==> src/rtl/ydm_wait_stage.sv <==
`default_nettype none
// ============================================================================
//  Module   : ydm_wait_stage
//  Purpose  : Multi-cycle data-memory access stage between yEX and yWB.
//             Runs a req/ack handshake to a slow data memory, stalls the
//             core through in_ready and reports misaligned, conflicting and
//             timed-out accesses as a faulting completion.
//  Revision : 1.0 - initial release
// ============================================================================
module ydm_wait_stage #(
  parameter int DATA_W  = 32,
  parameter int TIMEOUT = 16
) (
  input  logic              clk,
  input  logic              INT,
  input  logic              in_valid,
  output logic              in_ready,
  input  logic [DATA_W-1:0] z,
  input  logic [DATA_W-1:0] rd2,
  input  logic              MemRead,
  input  logic              MemWrite,
  output logic              out_valid,
  output logic [DATA_W-1:0] memOut,
  output logic              fault,
  output logic              mem_req,
  output logic              mem_we,
  output logic [DATA_W-1:0] mem_addr,
  output logic [DATA_W-1:0] mem_wdata,
  input  logic              mem_ack,
  input  logic [DATA_W-1:0] mem_rdata
);

  // Wait counter wide enough to hold TIMEOUT-1; cleared on every accept so it
  // never needs to wrap.
  localparam int              CNT_W    = (TIMEOUT > 2) ? $clog2(TIMEOUT) : 1;
  localparam logic [CNT_W-1:0] CNT_LAST = CNT_W'(TIMEOUT - 1);

  typedef enum logic [1:0] {
    S_IDLE  = 2'd0,
    S_REQ   = 2'd1,
    S_DONE  = 2'd2,
    S_FAULT = 2'd3
  } state_t;

  state_t              state_q, state_d;
  logic [CNT_W-1:0]    cnt_q, cnt_d;
  logic                we_q, we_d;
  logic [DATA_W-1:0]   addr_q, addr_d;
  logic [DATA_W-1:0]   wdata_q, wdata_d;
  logic [DATA_W-1:0]   mem_out_q, mem_out_d;

  logic                w_any_op;
  logic                w_bad_op;

  // A request is illegal when it asks for both read and write, or when a
  // memory op targets a non-word-aligned byte address.
  always_comb begin
    w_any_op = MemRead | MemWrite;
    w_bad_op = (MemRead & MemWrite) | ((z[1:0] != 2'b00) & w_any_op);
  end

  // Next-state and datapath update: hold everything unless the FSM says so.
  always_comb begin
    state_d   = state_q;
    cnt_d     = cnt_q;
    we_d      = we_q;
    addr_d    = addr_q;
    wdata_d   = wdata_q;
    mem_out_d = mem_out_q;
    case (state_q)
      S_IDLE: begin
        if (in_valid) begin
          if (w_bad_op) begin
            state_d = S_FAULT;
          end else if (!w_any_op) begin
            state_d = S_DONE;
          end else begin
            state_d = S_REQ;
            addr_d  = {z[DATA_W-1:2], 2'b00};
            wdata_d = rd2;
            we_d    = MemWrite;
            cnt_d   = '0;
          end
        end
      end
      S_REQ: begin
        // An ack on the same edge as the timeout still completes normally.
        if (mem_ack) begin
          state_d = S_DONE;
          if (!we_q) begin
            mem_out_d = mem_rdata;
          end
        end else if (cnt_q == CNT_LAST) begin
          state_d = S_FAULT;
        end else begin
          cnt_d = cnt_q + 1'b1;
        end
      end
      S_DONE:  state_d = S_IDLE;
      S_FAULT: state_d = S_IDLE;
      default: state_d = S_IDLE;
    endcase
  end

  // State and datapath registers; reset also aborts an access in flight.
  always_ff @(posedge clk) begin
    if (INT) begin
      state_q   <= S_IDLE;
      cnt_q     <= '0;
      we_q      <= 1'b0;
      addr_q    <= '0;
      wdata_q   <= '0;
      mem_out_q <= '0;
    end else begin
      state_q   <= state_d;
      cnt_q     <= cnt_d;
      we_q      <= we_d;
      addr_q    <= addr_d;
      wdata_q   <= wdata_d;
      mem_out_q <= mem_out_d;
    end
  end

  // Handshake and completion strobes decode straight from the state register.
  always_comb begin
    in_ready  = (state_q == S_IDLE);
    mem_req   = (state_q == S_REQ);
    out_valid = (state_q == S_DONE) | (state_q == S_FAULT);
    fault     = (state_q == S_FAULT);
    mem_we    = we_q;
    mem_addr  = addr_q;
    mem_wdata = wdata_q;
    memOut    = mem_out_q;
  end

endmodule
`default_nettype wire

==> config.mk <==
export PLATFORM = asap7
export DESIGN_NAME = ydm_wait_stage
export DESIGN_NICKNAME = d
export VERILOG_FILES = /design/src/rtl/ydm_wait_stage.sv
export SDC_FILE = /design/constraint.sdc
export NUM_CORES = 1
export LEC_CHECK = 0
export BUFFER_PORTS_ARGS = -buffer_cell BUFx3_ASAP7_75t_R
export CORE_UTILIZATION = 46
export CORNER = BC
export CTS_BUF_LIST = BUFx8_ASAP7_75t_R
export DETAILED_ROUTE_END_ITERATION = 8
export PLACE_DENSITY = 0.77
export SYNTH_ARGS = -nofsm -noshare
export SYNTH_HDL_FRONTEND = slang
export SYNTH_SLANG_ARGS = --single-unit
==> constraint.sdc <==
# times in ps, capacitances in fF
create_clock -name clk -period 240 [get_ports clk]
set_input_delay 72 -clock clk [delete_from_list [all_inputs] [get_ports clk]]
set_output_delay 72 -clock clk [all_outputs]
set_load 2 [all_outputs]
Word level (Yosys, flattened, before mapping). Cells that the tools add are included.

Equality and inequality tests: 10. Add/subtract/negate cells: 1. Reduce and logical (&&, ||, !) cells: 8. Multiplexer cells: 12. Bitwise gates (word level): 7.

Operators by type and width (count): $mux W4 (5); $mux W2 (5); $ne A2 B2 Y1 const B (4); $pmux W4 S2 (1); $pmux W2 S3 (1); $reduce_and A6 Y1 (1); $add A4 B1 Y4 const B (1); $eq A2 B2 Y1 const B (2); $eq A4 B4 Y1 const B (1); $reduce_and A4 Y1 (1); $reduce_bool A2 Y1 (2); $ne A3 B1 Y1 const B (1); $or A1 B1 Y1 (3); $reduce_and A3 Y1 (1); $and A1 B1 Y1 (2); $eq A2 B1 Y1 const B (1); $logic_not A2 Y1 (1); $ne A2 B1 Y1 const B (1); $not A1 Y1 (2); $reduce_and A2 Y1 (1); $reduce_or A2 Y1 (1).

Output and inout bits: 101. Register bits after elaboration: 101. Input port bits: 102. Word-level logic and storage cells: 44.

Longest topological paths before layout. Gate-level depths: netlist of run 1.

Depth after elaboration: 6. Gate-level depth with buffers: 7. Gate-level depth less buffers: 5.

Worst setup path after synthesis of run 1. Ideal clock, no wire load.

Kind: input -> register. Start: in MemWrite. End: reg addr_q[10] (netlist: mem_addr[10]). Stages on the path: 6. Setup time: 10.1 ps. Path slack: 33.3 ps. Arrival time: 196.6 ps. Buffers on the path: 2. Data required time: 229.9 ps. Cells stage by stage: XNOR2x1 -> OR5x1 -> BUFx4f -> BUFx6f -> OR2x2 -> OA211x2.

Cells in the longest elaborated chain, start to end: 5. Elaborated cells between the ends (all ways): 6. Those cells by class: 5 x bitwise; 1 x reduce/logical.

RTL lines: start: declaration (line 21) `input logic MemWrite,`; $or A1 B1 Y1 (line 58) `w_any_op = MemRead | MemWrite;`; $and A1 B1 Y1 (line 59) `w_bad_op = (MemRead & MemWrite) | ((z[1:0] != 2'b00) & w_any_op);`; $or A1 B1 Y1 (line 59); $not A1 Y1 (no line); $reduce_and A4 Y1 (no line) (*); end signal: assignment (line 118) `addr_q <= addr_d;`; end: declaration (line 48) `logic [DATA_W-1:0] addr_q, addr_d;`.

Every way passes the cells marked *; elsewhere a longest branch is shown, timed or not. A chain may end at the register's enable or synchronous reset.

Final worst setup path of run 1.
Start: reg state_q[1]. End: out in_ready.

Cells in the longest elaborated chain, start to end: 1.

RTL lines: start: declaration (line 45) `state_t state_q, state_d;`; start signal: assignment (line 115) `state_q <= state_d;`; $logic_not A2 Y1 (line 126) `in_ready = (state_q == S_IDLE);`; end: declaration (line 17) `output logic in_ready,`.

No other way between the ends.

==> key figures, run 1 <==
Route
  • Vias: 4626
  • M4 WL: 131 um
  • Antenna-violating nets left: 0
  • Wl on M2: 479 um
  • WL/cell: 1.79 um
  • Vias/cell: 6.29
  • TritonRoute pass-1 iters: 4
  • WL final: 1320 um
  • DR DRC count: 0
  • M3 wire length: 559 um
  • Initial DRC Count: 100

Global routing
  • Overall Global Routing Usage: 8.88%
  • Vias in the first global route: 4589
  • Largest net degree at the start of global routing: 66
  • First-pass GRT wire length: 2080 um
  • Global route total overflow: 0

Clocking
  • Post-CTS Setup Inserts: 0
  • Worst-Skew Late Latency: 40 ps
  • Clock Sink Count: 101
  • Clk slew on worst S/H paths: 14 ps
  • CTS Buf Count: 9
  • Root buf cell: BUFx8
  • H-Tree Depth: 3
  • CTS resizes: 0
  • Hold buffer count at CTS: 0
  • Deepest clock path buffer count: 2
  • CTS tree: built

Final layout
  • Fill count: 696
  • Share of cells above drive strength 1: 60.1%
  • Register area: 29.5 um2
  • Antenna diodes: 0
  • Synthesis-to-layout area growth: 33.6%
  • Finished Layout Cells: 736
  • Nets@finish: 751
  • Area occupied by multi-input gates: 22.7 um2

Worst setup path
  • FF-to-FF End: mem_wdata[7]
  • Slowest stage delay, CP: 56 ps
  • Worst r2r path cells: 5
  • Setup crit start: state_q[1]
  • Worst Path Class, Setup: flip-flop to output pin
  • Worst r2r src: state_q[1]
  • Crit start category: flip-flop
  • CP arrival: 149 ps
  • Biggest fanout along the worst timing path: 7
  • CP max-delay cell: DFFHQNx1
  • CP Cell Sequence: NAND2x1 -> INVx1 -> BUFx3
  • Worst Setup End Kind: output pin
  • Reg2reg setup slack: 37 ps
  • Critical path destination: in_ready
  • Crit path required time: 168 ps

Yosys
  • Synth unique cells: 22
  • Main combinational cell family by area after synthesis: compound AO/OA/AOI/OAI gates
  • Post-synthesis xor/xnor area fraction: 0.560%
  • Synth Cell Area: 59.9 um2
  • Synth area leaders: DFFHQNx1 49%, OA211x2 19%, OR2x2 9.1%
  • Yosys reg bits: 101
  • Adder-cell area share of the yosys netlist: 0%
  • Avg Inst Size Synth: 0.130 um2
  • Post-synthesis sequential area ratio: 49.2%
  • Post-synth top area share: 49.2%
  • Async SR Flop Fraction: 0%
  • Main synth FF type: DFFHQNx1
  • Syn. warnings: 1
  • Cell with the most instances after synthesis: INVx1
  • Post-synthesis cell count: 462
  • Post-synthesis simple-gate area fraction: 16.7%
  • Top post-synthesis cells by count: 103 x INVx1, 101 x DFFHQNx1, 100 x OA211x2, 62 x OR2x2, 34 x NAND2x1
  • Post-synth top area cell: DFFHQNx1
  • Compound-Gate Fraction of Synth Area: 20.6%

Power and ir drop
  • Worst VDD drop: 6610 uV
  • Sw Ratio: 23.5%
  • Comb pwr share: 15.8%
  • Int Pwr: 1.02 mW
  • Clk pwr share: 32.1%
  • Sequential Power Share: 52.1%
  • Power per Cell Area: 16600 nW/um2
  • Cell leakage power: 58.3 nW
  • NetSw: 0.312 mW

Die
  • Initial core utilization: 47.7%
  • Row count: 41
  • I/O pin cnt: 203
  • Die footprint: 180 um2
  • Die Span Y: 13.4 um
  • Core area: 126 um2
  • Die X: 13.4 um

STA
  • Tcrit/Tclk final: 92.1%
  • Final Skew: 2.32 ps
  • RSZ-0062 raised after global routing: false
  • Min Clock Period, post-route: 221 ps
  • Slew headroom: 74.2%
  • Fmax achieved: 4.52 GHz
  • Final worst slack: 18.9 ps
  • # setup viols final: 0
  • Least-Margin Pin Slew: 82.6 ps
  • Post-Route Setup TNS: 0 ps
  • Hold Vio Cnt, Final: 0
  • Slew Limit Fails: 0

Outcome
  • Outcome: complete, no violations

Placement
  • Post-Place Worst Slack: 7.46 ps
  • RePlAce Congestion: 0.574
  • Port Buf Inserts: 200
  • Placed cell count: 720
  • HPWL Detailed: 1020 um

Hold path
  • Hold Path Class: input port to flip-flop

Flow run
  • Max-Cap Viols: 0
-- state kept, by name (all words and copies together), names as in the netlist --
| register | cells |
|---|---|
| cnt_q | 4 |
| mem_wdata | 32 |
| mem_addr | 30 |
| mem_we | 1 |
| memOut | 32 |
| state_q | 2 |
-- power groups by stage --
| stage | combinational (mW) | sequential [mW] | clock [mW] |
|---|---|---|---|
| after floorplan | 0.118 | 0.710 | 0 |
| after global placement | 0.209 | 0.713 | 0 |
| after detailed placement | 0.210 | 0.713 | 0 |
| after CTS | 0.211 | 0.692 | 0.432 |
| after global routing | 0.219 | 0.692 | 0.449 |
| final | 0.210 | 0.691 | 0.426 |
-- worst min path at each step --
stage | cells after the start | start | slack, ps | end
6_report | 2 | mem_rdata[18] | 50 | memOut[18]
5_1_grt | 2 | mem_rdata[26] | 48 | memOut[26]
4_1_cts | 3 | INT | 49 | cnt_q[0]
3_5_place_dp | 2 | mem_addr[6] | 51 | mem_addr[6]
3_3_place_gp | 2 | mem_wdata[9] | 52 | mem_wdata[9]
2_1_floorplan | 2 | cnt_q[3] | 51 | cnt_q[3]
-- logic make-up (layout without fill, tap and decap cells) --
family | Yosys count | after routing
AO/OA/AOI/OAI | 106 | 106
XOR/XNOR | 2 | 2
AND/OR/NAND/NOR | 113 | 113
other | 1 | 2
buffers and inverters | 139 | 330
flip-flops | 101 | 101
-- layout by cell type (no fill, tap or decap) --
master	instances
AND3x1	1
AND4x1	4
AO21x1	3
BUFx3	206
BUFx6f	4
BUFx8	11
DFFHQNx1	101
INVx1	104
INVx2	4
INVx4	1
NAND2x1	34
NOR2x1	8
OA211x2	100
OA21x2	2
OA31x2	1
OR2x2	62
OR3x1	1
OR4x1	1
OR4x2	1
OR5x1	1
TIELOx1	2
XNOR2x1	1
XOR2x2	1
-- cell type report --
| type | instances | area share [%] |
|---|---|---|
| Multi-Input combinational cell | 221 | 28.4 |
| Tie cell | 2 | 0.109 |
| Inverter | 104 | 5.70 |
| Tap cell | 82 | 2.99 |
| Clock buffer | 11 | 2.40 |
| Timing Repair Buffer | 210 | 23.2 |
| Sequential cell | 101 | 36.8 |
| Clock inverter | 5 | 0.383 |
-- metal layers --
layer | global-route usage, % | share of wire, % | up-vias
M1 | - | - | 1843
M3 | 15.8 | 42 | 330
M2 | 18.5 | 36 | 2316
M7 | 0 | 0 | -
M4 | 3.52 | 10 | 135
M5 | 6.52 | 11 | 2
M6 | 0 | 0 | 0
-- worst max-delay path: cells and delay by family (launching register included) --
| family | cells | cell delay, ps |
|---|---|---|
| DFF | 1 | 56 |
| and+or+nand+nor | 1 | 21 |
| buffers and inverters | 2 | 30 |
-- per-stage QoR --
step | cell area [um2] | hold WS [ps] | power, mW | util [%]
after detailed placement | 77.8 | 51.5 | 0.923 | 62.0
after global routing | 80.0 | 47.9 | 1.36 | 63.8
after CTS | 80.0 | 49.0 | 1.34 | 63.8
final | 80.0 | 49.6 | 1.33 | 63.8
after floorplan | 59.9 | 50.9 | 0.828 | -
after global placement | 77.8 | 51.5 | 0.921 | 62.0
No activity file was read; power rests on OpenSTA's default activity.
==> run 2, diff against run 1 <==
BUFFER_PORTS_ARGS = unset   (was -buffer_cell BUFx3_ASAP7_75t_R)
DONT_BUFFER_PORTS = 1   (was unset)
PLACE_DENSITY = unset   (was 0.77)
==> run 2 against run 1 <==
Effect of this change: maximum frequency is 4.2% higher; power down 4.2%; sequential share of layout area grew 10 points; cell area is 21% lower; sequential power barely moved; utilization fell by 14 points; first-iteration DRC count rose by 12%; clock-buffer cell count grew 2; clock power grew 8.5%; via count down 20%; routed wire length is 9.3% lower.
==> key figures, run 2 (synthesis gave the netlist of run 1 again) <==
Route
  • Initial DRC Count: 112 (+12%)
  • WL final: 1190 um (-9.3%)
  • WL/cell: 2.23 um (+24%)
  • DR DRC count: 0 (unchanged)
  • TritonRoute pass-1 iters: 4 (unchanged)
  • Vias/cell: 6.89 (+9.6%)
  • Antenna-violating nets left: 0 (unchanged)
  • Vias: 3692 (-20%)

Final layout
  • Most common cell after layout, fill and taps aside: INVx1
  • Finished Cell Area: 62.8 um2 (-21%)
  • Share of cells above drive strength 1: 42.7% (-17 points)
  • Nets@finish: 551 (-27%)
  • Commonest non-fill, non-tap cells in the layout: 103 x INVx1, 101 x DFFHQNx1, 100 x OA211x2, 62 x OR2x2, 34 x NAND2x1
  • Antenna diodes: 0 (unchanged)
  • Synthesis-to-layout area growth: 4.92%

Placement
  • Port Buf Inserts: 0 (-100%)
  • RePlAce Congestion: 0.551 (-4.1%)
  • HPWL Detailed: 882 um (-14%)
  • Dpl cell area: 60.4 um2 (-22%)

Hold path
  • HP Start: INT
  • Hold Path Class: input port to flip-flop
  • Worst Hold Path EP: cnt_q[0]
  • Min-Delay Path Depth: 2 (unchanged)

Worst setup path
  • Biggest fanout along the worst timing path: 51 (+44)
  • Worst r2r src: state_q[1]
  • Setup crit start: state_q[1]
  • Worst r2r path cells: 5 (unchanged)
  • Worst Setup End Kind: flip-flop
  • Worst Path Class, Setup: flip-flop to flip-flop
  • Crit path required time: 279 ps (+111 ps)
  • Crit start category: flip-flop
  • FF-to-FF End: mem_wdata[14]
  • Reg2reg setup slack: 28 ps (-9 ps)
  • CP arrival: 252 ps (+102 ps)

STA
  • # setup viols final: 0 (unchanged)
  • RSZ-0062 raised after global routing: false
  • Final Skew: 2.13 ps (-0.189 ps)
  • Tcrit/Tclk final: 88.4% (-3.7 points)
  • Slew Limit Fails: 0 (unchanged)
  • Fmax achieved: 4.71 GHz (+4.2%)
  • Hold Vio Cnt, Final: 0 (unchanged)
  • Min Clock Period, post-route: 212 ps (-8.88 ps)
  • Slew headroom: 73.2% (-0.94 points)
  • Least-Margin Pin Slew: 85.7 ps (+3.02 ps)
  • Post-Route Setup TNS: 0 ps (unchanged)

Power and ir drop
  • Power per Cell Area: 20200 nW/um2 (+22%)
  • Cell leakage power: 42.6 nW (-27%)
  • Worst VDD drop: 5300 uV (-20%)

Die
  • I/O pin cnt: 203 (unchanged)
  • Die Span Y: 13.4 um (unchanged)
  • Initial core utilization: 47.7% (unchanged)
  • Core area: 126 um2 (unchanged)
  • Die footprint: 180 um2 (unchanged)
  • Die X: 13.4 um (unchanged)
  • Row count: 41 (unchanged)

Clocking
  • Hold buffer count at CTS: 0 (unchanged)
  • Clk slew on worst S/H paths: 14 ps (about the same)
  • CTS tree: built
  • CTS Buf Count: 9 (unchanged)
  • Clock Sink Count: 101 (unchanged)
  • H-Tree Depth: 3 (unchanged)
  • Worst-Skew Late Latency: 41 ps (about the same)
  • Deepest clock path buffer count: 2 (unchanged)
  • Root buf cell: BUFx8
  • Post-CTS Setup Inserts: 0 (unchanged)
  • CTS resizes: 0 (unchanged)

Global routing
  • Overall Global Routing Usage: 7.97% (-0.91 points)
  • First-pass GRT wire length: 1810 um (-13%)
  • Vias in the first global route: 3587 (-22%)
  • Largest net degree at the start of global routing: 78 (+18%)
  • Global route total overflow: 0 (unchanged)

Outcome
  • Outcome: complete, no violations

Flow run
  • Max-Cap Viols: 0 (unchanged)
run 2: cell types whose count changed in the layout (fill, tap and decap cells not counted):
cell / change
INVx1: -1
BUFx8: +2
INVx2: -1
BUFx3: -201
BUFx6f: +1
run 2: worst max-delay path: stages, from the launching register on:
cell	delay (ps)
DFFHQNx1	56
NAND2x1	13
OR5x1	39
BUFx6f	22
OR2x2	31
OA211x2	25
run 2: worst max path at each step:
stage / end / slack [ps] / cells past startpoint
floorplan: mem_addr[10] / 33 / 6
global placement: mem_wdata[4] / 20 / 5
detailed placement: mem_wdata[14] / 18 / 5
CTS: mem_req / 27 / 2
global route: mem_req / 22 / 2
finish: mem_wdata[14] / 28 / 5
run 2: metal layers:
| metal | part of all wire [%] | wire length, um | track usage (%) |
|---|---|---|---|
| M2 | 36 | 431 | 16.5 |
| M3 | 37 | 443 | 12.7 |
| M4 | 14 | 170 | 4.77 |
| M6 | 0 | 0 | 0 |
| M5 | 12 | 147 | 6.19 |
| M7 | 0 | 0 | 0 |
run 2: power breakdown:
part	internal [mW]	leakage [nW]	total, mW	switching (mW)
Clock	0.249	2.11	0.462	0.212
Combinational	0.0513	23.9	0.119	0.0680
Sequential	0.677	16.6	0.691	0.0140
Total	0.978	42.6	1.27	0.294
run 2: cell type report:
type,count,area [um2]
Tie cell,2,0.0875
Sequential cell,101,29.5
Inverter,104,4.56
Clock inverter,3,0.204
Multi-Input combinational cell,221,22.7
Tap cell,82,2.39
Clock buffer,13,2.27
Timing Repair Buffer,10,1.17
Fill cell,665,62.7
run 2: metrics by stage:
| stage | cells | utilization, % | hold WS, ps | total power, mW | setup slack, ps |
|---|---|---|---|---|---|
| final | 536 | 50.1 | 37.2 | 1.27 | 27.8 |
| after CTS | 536 | 50.1 | 35.4 | 1.28 | 26.6 |
| after floorplan | 463 | - | 50.9 | 0.828 | 33.3 |
| after global routing | 536 | 50.1 | 34.9 | 1.31 | 21.9 |
| after global placement | 520 | 48.1 | 52.3 | 0.832 | 19.5 |
| after detailed placement | 520 | 48.1 | 51.8 | 0.833 | 18.4 |
==> run 3, diff against run 2 <==
ABC_CLOCK_PERIOD_IN_PS = 240   (was unset)
CORE_UTILIZATION = 43   (was 46)
TNS_END_PERCENT = 10   (was unset)
==> run 3 against run 2 <==
Effect of this change: register-to-register slack better by 11 ps; largest power group unchanged; die area up 5.9%; clock power down 7.4%; hold slack worse by 1.4 ps.
==> key figures, run 3 (synthesis gave the netlist of run 1 again) <==
Power and ir drop
  • Int Pwr: 0.930 mW (-4.9%)
  • NetSw: 0.310 mW (+5.3%)
  • Cell leakage power: 42.7 nW (+0.25%)
  • Clk pwr share: 34.6% (-1.7 points)
  • Sw Ratio: 25.0% (+1.9 points)
  • Power per Cell Area: 19700 nW/um2 (-2.6%)
  • Total power: 1.24 mW (-2.6%)
  • Sequential Power Share: 55.8% (+1.5 points)
  • Worst VDD drop: 6200 uV (+17%)
  • Comb pwr share: 9.6% (+0.2 points)

Hold path
  • Min-Delay Path Depth: 2 (unchanged)
  • Hold Path Class: input port to flip-flop

Final layout
  • Final core occ: 46.0% (-4.1 points)
  • Finished Layout Cells: 542 (+1.1%)
  • Synthesis-to-layout area growth: 4.94% (about the same)
  • Register area: 29.5 um2 (unchanged)
  • Fill count: 692 (+4.1%)
  • Commonest non-fill, non-tap cells in the layout: 103 x INVx1, 101 x DFFHQNx1, 100 x OA211x2, 62 x OR2x2, 34 x NAND2x1
  • Finished Cell Area: 62.9 um2 (about the same)
  • Nets@finish: 553 (+0.36%)
  • Share of cells above drive strength 1: 43.0% (+0.25 points)
  • Antenna diodes: 0 (unchanged)
  • Area occupied by multi-input gates: 22.7 um2 (unchanged)
  • Most common cell after layout, fill and taps aside: INVx1

Worst setup path
  • Reg2reg setup slack: 39 ps (+11 ps)
  • Worst r2r path cells: 5 (unchanged)
  • Biggest fanout along the worst timing path: 7 (-86%)
  • Crit path required time: 168 ps (-111 ps)
  • Worst Path Class, Setup: flip-flop to output pin
  • Crit start category: flip-flop
  • Critical path destination: mem_req
  • Worst Setup End Kind: output pin
  • Worst r2r src: state_q[1]
  • Setup crit start: state_q[1]
  • CP arrival: 141 ps (-111 ps)
  • FF-to-FF End: memOut[5]

Route
  • WL/cell: 2.26 um (+1.6%)
  • DR DRC count: 0 (unchanged)
  • Initial DRC Count: 154 (+38%)
  • Vias: 3744 (+1.4%)
  • Antenna-violating nets left: 0 (unchanged)
  • WL final: 1230 um (+2.8%)
  • TritonRoute pass-1 iters: 3 (-1)
  • Vias/cell: 6.91 (+0.29%)

Clocking
  • H-Tree Depth: 3 (unchanged)
  • Clk slew on worst S/H paths: 15 ps (about the same)
  • Root buf cell: BUFx8
  • CTS Buf Count: 9 (unchanged)
  • Clock Sink Count: 101 (unchanged)
  • CTS resizes: 0 (unchanged)
  • CTS tree: built
  • Post-CTS Setup Inserts: 0 (unchanged)
  • Hold buffer count at CTS: 0 (unchanged)
  • Deepest clock path buffer count: 2 (unchanged)
  • Worst-Skew Late Latency: 42 ps (about the same)

Placement
  • Post-Place Worst Slack: 23.7 ps (+5.23 ps)
  • Dpl cell area: 60.7 um2 (+0.48%)
  • HPWL Detailed: 925 um (+4.9%)
  • Placed cell count: 526 (+1.2%)
  • RePlAce Congestion: 0.577 (+4.8%)
  • Port Buf Inserts: 0 (unchanged)

STA
  • Final Skew: 2.23 ps (+0.104 ps)
  • Hold Worst Slack: 35.8 ps (-1.41 ps)
  • Tcrit/Tclk final: 88.6% (+0.15 points)
  • Post-Route Setup TNS: 0 ps (unchanged)
  • # setup viols final: 0 (unchanged)
  • RSZ-0062 raised after global routing: false
  • Fmax achieved: 4.70 GHz (-0.17%)
  • Hold Vio Cnt, Final: 0 (unchanged)
  • Least-Margin Pin Slew: 93.9 ps (+8.28 ps)
  • Slew headroom: 70.6% (-2.6 points)
  • Slew Limit Fails: 0 (unchanged)
  • Min Clock Period, post-route: 213 ps (+0.372 ps)
  • Final worst slack: 27.5 ps (-0.372 ps)

Global routing
  • Vias in the first global route: 3573 (-0.39%)
  • Global route total overflow: 0 (unchanged)
  • Largest net degree at the start of global routing: 54 (-31%)
  • Overall Global Routing Usage: 7.74% (-0.23 points)
  • First-pass GRT wire length: 1880 um (+3.9%)

Flow run
  • Max-Cap Viols: 0 (unchanged)

Die
  • Die X: 13.8 um (+2.9%)
  • Core area: 137 um2 (+8.9%)
  • Initial core utilization: 43.8% (-3.9 points)
  • Die footprint: 190 um2 (+5.9%)
  • I/O pin cnt: 203 (unchanged)
  • Die Span Y: 13.8 um (+2.9%)
  • Row count: 43 (+4.9%)

Outcome
  • Outcome: complete, no violations
-- run 3: cell count changes in the layout (fill, tap and decap cells not counted), sizes merged --
cell	delta
BUF	-1
INV	+3
-- run 3: worst max-delay path: stages, from the launching register on --
cell and delay (ps):
DFFHQNx1 56, INVx2 22, NOR2x1 20
-- run 3: area by class of cell --
type	instances	share of cell area, %
tap	86	3.99
clock buffer	10	2.78
clock inverter	6	0.719
sequential	101	46.9
tie	2	0.139
multi-input combinational	221	36.1
timing repair buffer	12	2.13
inverter	104	7.26
-- run 3: how the worst min path moves through the flow --
stage,endpoint,slack (ps),from
after floorplan,cnt_q[3],51,cnt_q[3]
after global placement,cnt_q[3],53,cnt_q[3]
after detailed placement,cnt_q[3],53,cnt_q[3]
after CTS,cnt_q[0],34,INT
after global routing,cnt_q[0],34,INT
final,cnt_q[0],36,INT
-- run 3: power groups by stage --
stage | Clock [mW] | Sequential, mW | Combinational (mW)
2_1_floorplan | 0 | 0.710 | 0.118
6_report | 0.428 | 0.692 | 0.119
4_1_cts | 0.435 | 0.692 | 0.120
5_1_grt | 0.451 | 0.693 | 0.126
3_3_place_gp | 0 | 0.714 | 0.119
3_5_place_dp | 0 | 0.714 | 0.120
-- run 3: metal layers --
metal  wire length [um]  up-vias  track usage (%)
M1                    -     1448                -
M6                    0        0                0
M7                    0        -                0
M5                  120        2             5.08
M2                  462     1861             16.6
M3                  452      312             12.1
M4                  191      121             5.32
